## src/rtl/usb_fifo_pkg.sv

```systemverilog
// Shared helpers and defaults for the USB IN/OUT endpoint FIFOs.
// Pointers wrap at an arbitrary buffer length, so they are not power-of-two masks.
package usb_fifo_pkg;

  localparam int MAXPACKETSIZE_DEFAULT = 8;
  localparam int BUFFER_LENGTH_DEFAULT = 16;

  function automatic int ceil_log2(input int unsigned value);
    int result;
    result = 1;
    for (int i = 1; i < 32; i++) begin
      if ((32'd1 << (i - 1)) < value) begin
        result = i;
      end
    end
    return result;
  endfunction

  function automatic int unsigned ptr_inc(input int unsigned ptr, input int unsigned len);
    return (ptr == len - 32'd1) ? 32'd0 : ptr + 32'd1;
  endfunction

  // Distance from first to last going forward around a ring of len slots.
  function automatic int unsigned ptr_dist(input int unsigned last, input int unsigned first,
                                           input int unsigned len);
    return (last >= first) ? (last - first) : (last + len - first);
  endfunction

endpackage

```

## src/rtl/out_fifo_sc.sv

```systemverilog
// USB full-speed OUT endpoint FIFO: speculative packet writes from the SIE,
// commit or rollback at end of packet, committed bytes drained by the app.
module out_fifo_sc
  import usb_fifo_pkg::*;
#(
  parameter int OUT_MAXPACKETSIZE = MAXPACKETSIZE_DEFAULT,
  parameter int OUT_BUFFER_LENGTH = BUFFER_LENGTH_DEFAULT
) (
  input  logic       clk_i,
  input  logic       rstn_i,
  input  logic       clk_gate_i,
  input  logic [7:0] out_data_i,
  input  logic       out_valid_i,
  input  logic       out_ready_i,
  input  logic       out_err_i,
  output logic       out_full_o,
  output logic       out_empty_o,
  output logic [7:0] app_out_data_o,
  output logic       app_out_valid_o,
  input  logic       app_out_ready_i
);

  localparam int PTR_W = ceil_log2(OUT_BUFFER_LENGTH);

  logic [PTR_W-1:0] first_q;
  logic [PTR_W-1:0] last_q;
  logic [PTR_W-1:0] last_qq;
  logic             ovf_q;
  logic [7:0]       storage_q [OUT_BUFFER_LENGTH];

  logic [PTR_W-1:0] first_inc_s;
  logic [PTR_W-1:0] last_qq_inc_s;
  logic [PTR_W-1:0] spec_end_s;
  logic [PTR_W-1:0] first_d_s;
  logic [PTR_W-1:0] last_d_s;
  logic [PTR_W-1:0] last_qq_d_s;
  logic             wr_s;
  logic             drop_s;
  logic             eop_s;
  logic             pop_s;
  logic             ovf_d_s;
  logic             full_d_s;
  int unsigned      used_s;

  // Next-state pointers; full is judged on post-update pointers so a pop counts at once.
  always_comb begin
    first_inc_s   = PTR_W'(ptr_inc(32'(first_q), OUT_BUFFER_LENGTH));
    last_qq_inc_s = PTR_W'(ptr_inc(32'(last_qq), OUT_BUFFER_LENGTH));
    wr_s          = clk_gate_i & out_valid_i & (last_qq_inc_s != first_q);
    drop_s        = clk_gate_i & out_valid_i & (last_qq_inc_s == first_q);
    eop_s         = clk_gate_i & out_ready_i;
    pop_s         = (first_q != last_q) & app_out_ready_i;
    spec_end_s    = wr_s ? last_qq_inc_s : last_qq;
    first_d_s     = pop_s ? first_inc_s : first_q;
    last_d_s      = (eop_s & ~out_err_i) ? spec_end_s : last_q;
    last_qq_d_s   = (eop_s & out_err_i) ? last_q : spec_end_s;
    ovf_d_s       = eop_s ? 1'b0 : (ovf_q | drop_s);
    used_s        = ptr_dist(32'(last_d_s), 32'(first_d_s), OUT_BUFFER_LENGTH);
    full_d_s      = ((32'(OUT_BUFFER_LENGTH) - 32'd1 - used_s) < 32'(OUT_MAXPACKETSIZE));
  end

  // Pointer, overflow, storage and full-flag registers.
  always_ff @(posedge clk_i) begin
    if (!rstn_i) begin
      first_q    <= '0;
      last_q     <= '0;
      last_qq    <= '0;
      ovf_q      <= 1'b0;
      out_full_o <= 1'b0;
      for (int i = 0; i < OUT_BUFFER_LENGTH; i++) begin
        storage_q[i] <= 8'd0;
      end
    end else begin
      first_q <= first_d_s;
      last_q  <= last_d_s;
      last_qq <= last_qq_d_s;
      ovf_q   <= ovf_d_s;
      if (wr_s) begin
        storage_q[last_qq] <= out_data_i;
      end
      if (clk_gate_i) begin
        out_full_o <= full_d_s;
      end
    end
  end

  assign app_out_data_o  = storage_q[first_q];
  assign app_out_valid_o = (first_q != last_q);
  assign out_empty_o     = (first_q == last_q);

endmodule

```

## config.mk

```make
export PLATFORM = asap7
export DESIGN_NAME = out_fifo_sc
export DESIGN_NICKNAME = d
export VERILOG_FILES = /design/src/rtl/usb_fifo_pkg.sv /design/src/rtl/out_fifo_sc.sv
export SDC_FILE = /design/constraint.sdc
export NUM_CORES = 1
export LEC_CHECK = 0
export BUFFER_PORTS_ARGS = -buffer_cell BUFx2_ASAP7_75t_R
export CORE_MARGIN = 1
export CORE_UTILIZATION = 40
export CORNER = BC
export DETAILED_ROUTE_END_ITERATION = 16
export GPL_TIMING_DRIVEN = 0
export MAX_ROUTING_LAYER = M5
export SYNTH_ARGS = -nofsm -noshare
export SYNTH_HDL_FRONTEND = slang
export SYNTH_SLANG_ARGS = --single-unit
```

## constraint.sdc

```tcl
# times in ps, capacitances in fF
create_clock -name clk_i -period 220 [get_ports clk_i]
set_input_delay 44 -clock clk_i [delete_from_list [all_inputs] [get_ports clk_i]]
set_output_delay 44 -clock clk_i [all_outputs]
set_load 3 [all_outputs]
```

# --- Word-level counts from Yosys, hierarchy flattened ---
# Memory sizes are Yosys's and may differ from the RTL's. A register that Yosys moved wholly into a read port is not among the register bits.
# Cells that the tools add are included.
word_totals:
  register_bits: 13
  latch_bits: 0
  ram_bits: 128
  romBits: 0
  input_bits: 15
  output_inout_bits: 11
  wordCells: 41
  n_memories: 1
mem_list:
  columns: ["memory", "words", "width", "rd", "rd_ports_with_merged_regs", "write_ports", "line_no", "source"]
  rows:
  - ["storage_q", 16, 8, 1, 1, 16, "out_fifo_sc.sv:29", "logic [7:0] storage_q [OUT_BUFFER_LENGTH];"]
classes:
  addsub: 6
  n_mul: 0
  n_div: 0
  order_cmp: 2
  eq_ne: 5
  shift: 0
  muxes: 15
  n_bitwise: 7
  reduce_logical: 1
ops:
  columns: ["operator", "n"]
  rows:
  - ["$lt A32 B4 Y1 const B", 1]
  - ["$mux W32", 1]
  - ["$mux W4", 8]
  - ["$sub A4 B32 Y32 const A", 1]
  - ["$add A4 B1 Y4 const B", 2]
  - ["$eq A4 B4 Y1 const B", 2]
  - ["$mux W8", 1]
  - ["$ne A4 B4 Y1", 2]
  - ["$reduce_or A8 Y1", 1]
  - ["$sub A6 B4 Y7", 1]
  - ["$add A4 B5 Y6 const B", 1]
  - ["$and A1 B1 Y1", 6]
  - ["$mux W1", 5]
  - ["$sub A4 B4 Y5", 1]
  - ["$eq A4 B4 Y1", 1]
  - ["$ge A4 B4 Y1", 1]
  - ["$not A1 Y1", 1]

# --- Longest topological paths before layout ---
# Gate-level depths: netlist of the first run.
logic_depth:
  ltp_word: 11
  depth_mapped: 11
  depth_no_buf: 10

# --- Worst setup path after synthesis of the first run ---
# No wires, ideal clock.
synth_path:
  path_kind: "reg2reg"
  startpoint: "register first_q[2]"
  endpoint: "memory storage_q[13][0]"
  setup_ps: 15.2
  t_arrival_ps: 237.7
  required_time_ps: 204.8
  setup_slack_ps: -32.9
  path_stages_with_launch: 10
  n_path_buf: 2
  synth_period_minus_slack_ps: 252.9
  cell_sequence: "DFFHQNx1 -> BUFx3 -> XNOR2x2 -> AOI21x1 -> AO31x2 -> OA21x2 -> AND4x1 -> BUFx3 -> AND2x2 -> AO21x1"
synth_rtl:
  columns: ["item", "line_no", "source"]
  rows:
  - ["start, declared", "out_fifo_sc.sv:25", "logic [PTR_W-1:0] first_q;"]
  - ["start signal, assigned", "out_fifo_sc.sv:74", "first_q <= first_d_s;"]
  - ["end, declared", "out_fifo_sc.sv:29", null]

==> results.txt, run 1 <==
The type of the most critical hold path is in -> reg. The post-route minimum period came out at 303.1 ps. The clock-pin slew reported for the worst setup and hold paths after clock tree synthesis came out at 13 ps. After global routing the overflow that remains totals 0. STA classifies the critical path startpoint as a flop.

The fraction of registers with async set or reset after synthesis came out at 0. Row generation in the floorplan step produced 60 rows. In this run the static leakage power is 0.09533 uW. The CTS buffer count came out at 17. The global-route wire length before repair came out at 3947 um. The proportion of layout cells with a drive suffix above 1 came out at 0.2898. The number of DRC markers after the initial detailed-route iteration is between 200 and 250.

Leaving out fill and tap cells, the most frequent cell in the layout is AO21x1_ASAP7_75t_R. The maximum number of pins on one net before global-route repair is 17. The critical path capture point type is a primary output. The via count of the first global-routing pass is 6887. The via count came out at 8169. The total of warnings raised by yosys came out at 1.

The die is 18.39 um wide. The final RePlAce weighted congestion came out at 0.6315. The wire length per cell after detailed routing is 2.404 um. Using the TritonRoute via totals, the vias-per-cell ratio works out to 7.268. TritonCTS built the clock tree. Derived from the worst setup path, the maximum achievable clock frequency is 3299 MHz. In the final design database the tool counted 1006 nets. The cell count after placement came out at roughly 1100. The number of diodes is 0. After synthesis, the cell types taking the most area are DFFHQNx1_ASAP7_75t_R, AO21x1_ASAP7_75t_R, AND3x1_ASAP7_75t_R. The critical path is of the reg -> out type. The post-synthesis area per instance came out at 0.1172 um^2.

The count of non-filler cells in the finished layout is about 1100. The power density over cell area came out at 21130 mW/mm^2. The count of boundary I/O pins is 26.

Measured against its own limit, the worst slew margin works out to 0.7167. Setup violations remaining at the end of the flow were counted as roughly 150. The area of the mapped netlist is 107.5 um^2. The placeable core region came out at between 200 and 300 um^2. The deepest level of the CTS H-tree is 4. The buffer depth of the longest clock path is 2. For this run, the leading register cell type out of synthesis is DFFHQNx1_ASAP7_75t_R.

The layout overhead on the synthesized area came out at 17.26%. The starting density of the core is 0.4054. The top cell types in the final layout, fill and taps aside, are AO21x1_ASAP7_75t_R, AND3x1_ASAP7_75t_R, DFFHQNx1_ASAP7_75t_R. Max-cap violations in this run came to 0.

Setup repair after global routing could not meet its margin everywhere. The number of optimization iterations in the first detailed-route pass is 4. The sum of negative setup slack is -5260 ps. The net count of the mapped netlist is 932. The residual DRC count is 0. The die area came out at 338.2 um^2.

The fraction of the yosys area taken by sequential cells is 0.3826. The antenna violation net count after detailed routing is 0. The checks that failed: setup timing.

The final worst clock skew came out at 3.833 ps. Of all nets on the critical path, the largest fanout is 10. The post-synthesis sequential element count is 141. The synthesized design spends more area on one cell type than any other, namely DFFHQNx1_ASAP7_75t_R.

The run finished, with violations left. The slew at the pin closest to its max-slew limit came out at 90.64 ps. The synthesized instance count is roughly 920.

The number of sinks driven by the clock tree is 141. The top-area cell type share of the netlist area is 0.3826. The placed wire-length estimate came out at 1818 um. The clock insertion delay at the later pin of the skew report is 62 ps. Buffers placed on the I/O ports in this run total 24.

The endpoint required time on the critical path came out at roughly 180 ps. The cell chosen for the clock root is BUFx4_ASAP7_75t_R. In the finished design, the share of the clock period the worst path needs comes to 1.378. Synthesis instantiated 33 different standard cells from the library. The overall track demand over capacity in global routing came out at 0.1225. The final-report max-slew violation count came out at 0. The number of failing hold endpoints at the final stage was 0. Setup slack on the critical path of the routed design comes to -83.09 ps. The vertical die dimension came out at 18.39 um.

For this block, the routed nets add up to ~2700 um of wire. The data arrival at the endpoint of the critical path came out at about 260 ps. The worst-case IR drop observed on VDD is 7.872 mV.
flip-flops by register name (all words and copies together) (netlist names):
name / cells
storage_q: 128
first_q: 4
last_q: 4
out_full_o: 1
last_qq: 4
worst paths after layout:
path	start	endpoint	slack, ps	cells after the start
worst max register to register	first_q[2]	out_full_o	-40	12
worst max-delay path	first_q[0]	app_out_data_o[5]	-83	8
worst min register to register	storage_q[13][5]	storage_q[13][5]	55	3
worst min-delay path	out_data_i[2]	storage_q[10][2]	3	2
critical path, stage by stage, from the launching register on:
cell	delay, ps
DFFHQNx1_ASAP7_75t_R	39
BUFx6f_ASAP7_75t_R	18
BUFx4f_ASAP7_75t_R	23
NAND2x1_ASAP7_75t_R	9
OA211x2_ASAP7_75t_R	30
OR3x1_ASAP7_75t_R	22
AND3x1_ASAP7_75t_R	15
AO21x1_ASAP7_75t_R	17
BUFx2_ASAP7_75t_R	17
Yosys cell counts (4+ instances only):
master                count
OA21x2_ASAP7_75t_R       11
NOR2x1_ASAP7_75t_R       22
BUFx3_ASAP7_75t_R         6
DFFHQNx1_ASAP7_75t_R    141
INVx1_ASAP7_75t_R       140
AND2x2_ASAP7_75t_R       35
NAND2x1_ASAP7_75t_R      61
AO21x1_ASAP7_75t_R      166
XNOR2x2_ASAP7_75t_R       7
OR3x1_ASAP7_75t_R        24
XOR2x2_ASAP7_75t_R        4
AND3x1_ASAP7_75t_R      142
NAND2x2_ASAP7_75t_R      16
AND4x1_ASAP7_75t_R        5
BUFx2_ASAP7_75t_R        50
OA211x2_ASAP7_75t_R      59
metrics by stage:
| step | cell area, um^2 | power, uW | utilization | worst slack (ps) | hold WS (ps) |
|---|---|---|---|---|---|
| 6_report | 126.0 | 2663 | 0.4754 | -83.09 | 3.336 |
| 3_5_place_dp | 113.8 | 1425 | 0.4293 | -46.03 | 52.18 |
| 2_1_floorplan | 108.5 | 1342 | - | -28.17 | 47.58 |
| 3_3_place_gp | 113.8 | 1424 | 0.4293 | -44.91 | 52.11 |
| 4_1_cts | 124.0 | 2634 | 0.4679 | -81.75 | 2.652 |
| 5_1_grt | 126.0 | 2718 | 0.4754 | -88.42 | 0.7096 |
kinds of logic after synthesis:
| kind of cell | synth area share |
|---|---|
| AND/OR/NAND/NOR | 0.2692 |
| AO/OA/AOI/OAI | 0.2252 |
| buffers and inverters | 0.1004 |
| flip-flops | 0.3826 |
| XOR/XNOR | 0.02130 |
| adder cells (fa/ha/maj) | 0.001221 |
final cells by class:
type                       count  area (um^2)
fill                        1351        139.1
multi-input combinational    576        56.61
sequential                   141        41.12
buffer                        59        6.532
inverter                     141        6.240
clock buffer                  22        5.351
timing repair buffer          55        5.045
tap                          120        3.499
clock inverter                10        1.604
what timing repair did:
action | CTS | global route
pin swaps | 24 | 128
setup buffers | 20 | 8
gates cloned | 0 | 3
endpoints found under the setup margin | 143 | 146
hold buffers | 0 | 0
resized for setup | 48 | 24
metal layers:
layer  track usage  routed length, um  share of wire
M2          0.2492               1166           0.43
M3          0.1773               1288           0.48
M4         0.01763                221          0.082
M5         0.01478                 25         0.0093
M6               -                  0              0
M7               -                  0              0
report_power, final:
group / total (uW) / internal [uW] / switching, uW / leakage (uW)
Sequential: 993 / 986 / 7.89 / 0.0232
Clock: 1190 / 734 / 456 / 0.00602
Combinational: 480 / 239 / 241 / 0.0661
No activity file was read; power rests on OpenSTA's default activity.
==> run 2, diff against run 1 <==
--- a/config.mk
+++ b/config.mk
@@ -6,9 +6,11 @@
 export NUM_CORES = 1
 export LEC_CHECK = 0
 export BUFFER_PORTS_ARGS = -buffer_cell BUFx2_ASAP7_75t_R
+export CAP_MARGIN = 20
 export CORE_MARGIN = 1
 export CORE_UTILIZATION = 40
 export CORNER = BC
+export CTS_BUF_LIST = BUFx2_ASAP7_75t_R BUFx4_ASAP7_75t_R BUFx8_ASAP7_75t_R
 export DETAILED_ROUTE_END_ITERATION = 16
 export GPL_TIMING_DRIVEN = 0
 export MAX_ROUTING_LAYER = M5
==> results.txt, run 2 (same netlist as run 1, synthesis figures left out) <==
The flow ran to the end, but the final reports show violations. The final reports fail on setup timing. CTS placed an instance of BUFx4_ASAP7_75t_R at the clock tree root. The final-report max-slew violation count is 0 (unchanged). The antenna violation net count after detailed routing came out at 0 (unchanged).

The switching share of total power came out at 0.2985 (+0.03388). The reg-to-reg setup timing slack came out at -45 ps (-5 ps). The net count of the finished layout came out at 1009 (+0.30%).

The overall overflow remaining after global route was 0 (unchanged). The power density over cell area is 18490 mW/mm^2 (-13%). The via count of the first global-routing pass is 6886 (-0.015%). In this design, the critical path's most frequently occurring cell is BUFx3_ASAP7_75t_R. The number of DRC markers after the initial detailed-route iteration was 227 (+11%). The deepest level of the CTS H-tree is 4 (unchanged).

The layout overhead on the synthesized area came out at 15.70%. The die area is 338.2 um^2 (unchanged). The length of routed wiring on M2 was 1175 um (+0.77%). The data arrival at the endpoint of the critical path is 256 ps (-3 ps). The post-layout instance area came out at 124.3 um^2 (-1.3%). The endpoint required time on the critical path came to 176 ps (about the same). The delay of the slowest cell on the worst path is 39 ps (about the same).

The clock insertion delay at the later pin of the skew report was 60 ps (-3 ps). The count of buffers from port buffering is 24 (unchanged). The type of the worst setup path is reg -> out. In this design, the largest share of critical-path delay is due to buffers and inverters. The worst relative slew slack is 0.7118 (-0.004965). The final core area utilization came out at 0.4690 (-0.006326). The slowest stage of the critical path belongs to the cell DFFHQNx1_ASAP7_75t_R.

The post-route minimum period was 300.0 ps (-3.076 ps). The total cell area at the placement stage is 113.8 um^2 (unchanged). The via count came to 8304 (+1.7%). The CTS buffer count came out at 17 (unchanged). The register with the most flip-flops is storage_q. The buffer and inverter count on the worst path is 4 (+1). The overall track demand over capacity in global routing is 0.1225 (about the same). The number of diodes was 0 (unchanged).

The wire length per cell after detailed routing is 2.416 um (+0.51%). The global-route wire length before repair came out at 3948 um (about the same). The clock power share is 0.358 (-0.089). The total length of routed wires came out at 2723 um (+0.78%). The setup slack after layout is -80.01 ps (+3.076 ps).

The reported leakage power came to 0.09421 uW (-1.2%). The upper clock frequency limit came out at 3333 MHz (+1.0%). The final worst clock skew came to 4.868 ps (+1.035 ps). The setup-violating endpoint count in the final report is 145 (-0.68%). The number of optimization iterations in the first detailed-route pass is 5 (+1). The buffer depth of the longest clock path was 2 (unchanged). The hold buffer count at cts came out at 0 (unchanged). The final RePlAce weighted congestion is 0.6315 (unchanged). TritonCTS built the clock tree. The sequential group share of total power came to 0.432 (+0.059). The maximum number of pins on one net before global-route repair came to 17 (unchanged).

STA classifies the critical path startpoint as a flop. The maximum VDD drop came out at 7.285 mV (-7.5%). The highest fanout seen on the critical path is 9 (-1). The max-cap violation count came out at 0 (unchanged). The placeable core region came to 265.1 um^2 (unchanged). The total internal power came out at 1612 uW (-18%). The worst slack at placement was -46.03 ps (unchanged). The final cycle utilization of the critical path is 1.364 (-0.01398).

The worst hold slack is 6.636 ps (+3.300 ps). Walking the worst path, the cells encountered are BUFx6f -> BUFx12f -> BUFx3 -> NAND2x1 -> OA211x2 -> OR3x1 -> AND3x1 -> AO21x1 -> BUFx3. The routed length on M4 is 232 um (+5.0%). The total number of placement rows is 60 (unchanged). The via density per instance came out at 7.368 (+1.4%).

The switching power summed over all nets is 686.1 uW (-2.6%). The vertical die dimension is 18.39 um (unchanged). The die width came to 18.39 um (unchanged).

In the layout the commonest cells are AO21x1_ASAP7_75t_R, AND3x1_ASAP7_75t_R, DFFHQNx1_ASAP7_75t_R. The amount of wire on M3 after detailed routing came out at 1289 um (about the same). The commonest non-fill, non-tap cell in the layout is AO21x1_ASAP7_75t_R. The residual DRC count came out at 0 (unchanged). The clock-pin slew reported for the worst setup and hold paths after clock tree synthesis is 15 ps (+2 ps).

The number of failing hold endpoints at the final stage came out at 0 (unchanged). The proportion of layout cells with a drive suffix above 1 came out at 0.2920 (+0.002116). The number of flip-flops in the largest register is 128 (unchanged).

The proportion of power drawn by combinational gates is 0.210 (+0.030). The slew at the pin closest to its max-slew limit came out at 92.23 ps (+1.589 ps). The starting density of the core was 0.4054 (unchanged). The count of boundary I/O pins is 26 (unchanged). The worst hold path belongs to the class in -> reg. The placed wire-length estimate is 1818 um (unchanged). Setup repair after global routing could not meet its margin everywhere. STA classifies the critical path endpoint as a primary output. The number of sinks driven by the clock tree is 141 (unchanged).
==> run 2: what timing repair did <==
| item | 4_1_cts | 5_1_grt |
|---|---|---|
| resized for setup | 47 | 25 |
| cloned | 0 | 4 |
| setup endpoints to repair | 143 | 146 |
| pin swaps | 22 | 59 |
| setup buffers | 22 | 9 |
==> run 2: metal layers <==
metal	global-route usage	part of all wire	vias up
M1	-	-	3209
M2	0.2492	0.43	4579
M3	0.1773	0.47	492
M4	0.01671	0.085	24
M5	0.01584	0.0095	0
M6	-	0	0
M7	-	0	-
==> run 2: worst register-to-register path, stage by stage, from the launching register on <==
cell	delay (ps)
DFFHQNx1_ASAP7_75t_R	43
BUFx6f_ASAP7_75t_R	17
BUFx12f_ASAP7_75t_R	13
XNOR2x2_ASAP7_75t_R	27
AOI21x1_ASAP7_75t_R	11
AO31x2_ASAP7_75t_R	24
OA21x2_ASAP7_75t_R	24
AND4x1_ASAP7_75t_R	27
BUFx6f_ASAP7_75t_R	20
NAND2x2_ASAP7_75t_R	18
AND3x1_ASAP7_75t_R	22
AO21x1_ASAP7_75t_R	15
==> run 2: cell type report <==
| class | instances | area (um^2) |
|---|---|---|
| inverters | 141 | 6.240 |
| flip-flops and latches | 141 | 41.12 |
| well taps | 120 | 3.499 |
| multi-input cells | 576 | 56.56 |
| plain buffers | 59 | 6.444 |
| clock buffers | 17 | 2.901 |
| clock inverters | 15 | 2.012 |
| repair buffers | 58 | 5.555 |
| fillers | 1375 | 140.7 |
==> run 2: power by group through the flow <==
stage               Combinational, uW  Clock [uW]  Sequential, uW
global placement                  400           0            1020
floorplan                         318           0            1020
finish                            483         823             992
CTS                               446         831             992
detailed placement                400           0            1020
global route                      500         861             991
==> run 2: per-stage QoR <==
step / power (uW) / std cells / setup TNS, ps
2_1_floorplan: 1342 / 917 / -3390
3_3_place_gp: 1424 / 1061 / -5726
3_5_place_dp: 1425 / 1061 / -5806
4_1_cts: 2269 / 1115 / -5457
5_1_grt: 2352 / 1127 / -6427
6_report: 2298 / 1127 / -5913
==> run 2: path summary, 6_finish.rpt <==
check | start | end | cells after the start
hold reg to reg | storage_q[7][0] | storage_q[7][0] | 3
setup / recovery | first_q[0] | app_out_data_o[3] | 9
setup reg to reg | first_q[2] | storage_q[10][6] | 11
hold / removal | out_data_i[1] | storage_q[12][1] | 2
==> run 3, diff against run 2 <==
--- a/config.mk
+++ b/config.mk
@@ -5,8 +5,8 @@
 export SDC_FILE = /design/constraint.sdc
 export NUM_CORES = 1
 export LEC_CHECK = 0
+export ABC_AREA = 0
 export BUFFER_PORTS_ARGS = -buffer_cell BUFx2_ASAP7_75t_R
-export CAP_MARGIN = 20
 export CORE_MARGIN = 1
 export CORE_UTILIZATION = 40
 export CORNER = BC
==> constraint.sdc (replaced) <==
# times in ps, capacitances in fF
create_clock -name clk_i -period 290 [get_ports clk_i]
set_input_delay 58 -clock clk_i [delete_from_list [all_inputs] [get_ports clk_i]]
set_output_delay 58 -clock clk_i [all_outputs]
set_load 3 [all_outputs]
==> results.txt, run 3 (same netlist as run 1, synthesis figures left out) <==
The via count came to 8045 (-3.1%). The layout overhead on the synthesized area came out at 11.00%. The via density per instance is 7.327 (-0.56%). The CTS buffer count was 17 (unchanged). The total cell area at the placement stage came out at 112.7 um^2 (-0.95%).

The global-route wire length before repair came to 3899 um (-1.2%). The final worst clock skew is 4.465 ps (-0.4037 ps). The worst setup path is launched from a flop. The final-report max-slew violation count came to 0 (unchanged). The antenna violation net count after detailed routing is 0 (unchanged). The critical path ends at app_out_data_o[6]. The post-route minimum period is 311.3 ps. storage_q holds more flip-flops than any other register. The depth of the worst register-to-register path is 11 (unchanged). The power density over cell area came to 14210 mW/mm^2 (-23%). The total number of placement rows came to 60 (unchanged). The placed wire-length estimate came to 1808 um (-0.53%).

The via count of the first global-routing pass is 7000 (+1.7%). The run finished, with violations left. Setup repair after global routing could not meet its margin everywhere. The cell count after placement came to 1061 (unchanged). For this run, the top clock speed supported by timing is roughly 3200 MHz. The max-cap violation count came to 0 (unchanged). The residual DRC count came out at 0 (unchanged). The number of flip-flops in the largest register came out at 128 (unchanged). The maximum VDD drop is 6.864 mV (-5.8%).

The reported leakage power came to 0.08769 uW (-6.9%). The length of routed wiring on M2 is 1154 um (-1.8%). The total power came to 1695 uW (-26%). The count of non-filler cells in the finished layout is 1098 (-2.6%).

The M3 track demand over resource is 0.1801 (+0.002799). Leaving out fill and tap cells, the most frequent cells in the layout are AO21x1_ASAP7_75t_R, AND3x1_ASAP7_75t_R, DFFHQNx1_ASAP7_75t_R. The buffer depth of the longest clock path came out at 2 (unchanged).

The clock insertion delay at the later pin of the skew report came out at 60 ps (about the same). The maximum number of pins on one net before global-route repair is 17 (unchanged). The deepest level of the CTS H-tree is 4 (unchanged).

The total length of routed wires is 2607 um (-4.3%). The tree is rooted in a BUFx4_ASAP7_75t_R. The worst relative slew slack came to 0.7541 (+0.04233). The reg-to-reg setup timing slack came out at 10 ps (+55 ps). The clock-pin slew reported for the worst setup and hold paths after clock tree synthesis is 16 ps (about the same). The final RePlAce weighted congestion is 0.6355 (+0.63%).

The vertical die dimension came out at 18.39 um (unchanged). The setup slack after layout is -21.31 ps (+58.71 ps). The slew at the pin closest to its max-slew limit is 78.69 ps (-13.55 ps). The highest fanout seen on the critical path came out at 10 (+1). The post-layout instance area is 119.3 um^2 (-4.1%). The starting density of the core came out at 0.4054 (unchanged). The number of failing hold endpoints at the final stage came to 0 (unchanged). The worst hold path belongs to the class in -> reg. The launch point of the worst path is first_q[0]. In this run the critical register-to-register path is launched from first_q[0]. The net count of the finished layout is 980 (-2.9%). TritonCTS built the clock tree.

The number of optimization iterations in the first detailed-route pass came out at 6 (+1). The M4 usage in global routing came out at 0.01935 (+0.002633). The overall overflow remaining after global route is 0 (unchanged). The final cycle utilization of the critical path is 1.073. The type of the worst setup path is reg -> out.

The sum of negative setup slack came out at -159.1 ps (+5754 ps). The number of diodes came out at 0 (unchanged). The overall track demand over capacity in global routing came to 0.1201 (-0.002327). The capture instance of the worst register-to-register path is storage_q[1][5].

The data arrival at the endpoint of the critical path came to 253 ps (-3 ps). The hold buffer count at cts came out at 0 (unchanged). The proportion of layout cells with a drive suffix above 1 is 0.2720 (-0.01997). The die width was 18.39 um (unchanged).

The endpoint required time on the critical path is 232 ps (+56 ps). The count of buffers from port buffering is 24 (unchanged). The setup-violating endpoint count in the final report is 8 (-94%).

The M2 routing resource usage after global routing came out at 0.2365 (-0.01261). The routed length on M4 came out at 181 um (-22%). The number of DRC markers after the initial detailed-route iteration is 193 (-15%). M2 is the most crowded layer. The final core area utilization is 0.4500 (-0.01903). The critical path capture point type is a primary output.

The wire length per cell after detailed routing came out at 2.374 um (-1.7%). The count of boundary I/O pins was 26 (unchanged). The number of sinks driven by the clock tree came out at 141 (unchanged). The amount of wire on M3 after detailed routing is 1246 um (-3.3%). The die area was 338.2 um^2 (unchanged). The checks that failed: setup timing. The library cell used most frequently in the layout, excluding fill and tap cells, is AO21x1_ASAP7_75t_R. The placeable core region came to 265.1 um^2 (unchanged).
-- run 3: cell count changes in the layout (fill, tap and decap cells not counted), moves of 2 or more --
cell / previous run / this run
BUFx3_ASAP7_75t_R: 33 / 24
INVx4_ASAP7_75t_R: 4 / 2
BUFx6f_ASAP7_75t_R: 24 / 10
BUFx4f_ASAP7_75t_R: 6 / 4
INVx2_ASAP7_75t_R: 2 / 7
NAND2x2_ASAP7_75t_R: 16 / 18
AND2x2_ASAP7_75t_R: 19 / 35
AND2x4_ASAP7_75t_R: 16 / 0
NAND2x1_ASAP7_75t_R: 61 / 59
-- run 3: critical path: stages (launching register included) --
cell and delay, ps:
DFFHQNx1_ASAP7_75t_R 39, BUFx6f_ASAP7_75t_R 17, BUFx3_ASAP7_75t_R 24, NAND2x1_ASAP7_75t_R 7, OA211x2_ASAP7_75t_R 30, OR3x1_ASAP7_75t_R 21
AND3x1_ASAP7_75t_R 14, AO21x1_ASAP7_75t_R 19, BUFx3_ASAP7_75t_R 17
-- run 3: how the worst min path moves through the flow --
stage	from	endpoint	cells after the start
floorplan	storage_q[15][0]	storage_q[15][0]	3
global placement	storage_q[15][4]	storage_q[15][4]	3
detailed placement	storage_q[15][4]	storage_q[15][4]	3
CTS	out_data_i[1]	storage_q[11][1]	2
global route	out_data_i[1]	storage_q[10][1]	2
finish	out_data_i[1]	storage_q[10][1]	2
-- run 3: what timing repair did --
item                                   CTS  global route
gates cloned                             1             0
setup buffers                            5             0
pin swaps                               10             2
endpoints found under the hold margin    0             0
resized for setup                       61             1
setup endpoints to repair                8             8
-- run 3: layout make-up --
| class | count | area (um^2) |
|---|---|---|
| fill | 1439 | 145.8 |
| multi-input combinational | 576 | 55.67 |
| sequential | 141 | 41.12 |
| inverter | 141 | 6.240 |
| buffer | 58 | 5.832 |
| tap | 120 | 3.499 |
| clock buffer | 18 | 2.974 |
| timing repair buffer | 30 | 2.595 |
| clock inverter | 14 | 1.356 |
-- run 3: through the flow --
step | setup WS (ps) | hold slack, ps
6_report | -21.31 | 19.28
5_1_grt | -30.97 | 17.35
4_1_cts | -19.83 | 19.12
3_5_place_dp | -0.9046 | 51.93
3_3_place_gp | -0.9304 | 51.94
2_1_floorplan | 34.94 | 50.91
-- run 3: report_power, final --
part	switching [uW]	total, uW	internal (uW)
sequential	5.95	752	747
clock	318	608	290
combinational	177	335	158
-- run 3: metal layers --
layer	share of wire	vias up
M2	0.44	4462
M1	-	3152
M7	0	-
M6	0	0
M4	0.069	29
M3	0.48	402
M5	0.0096	0
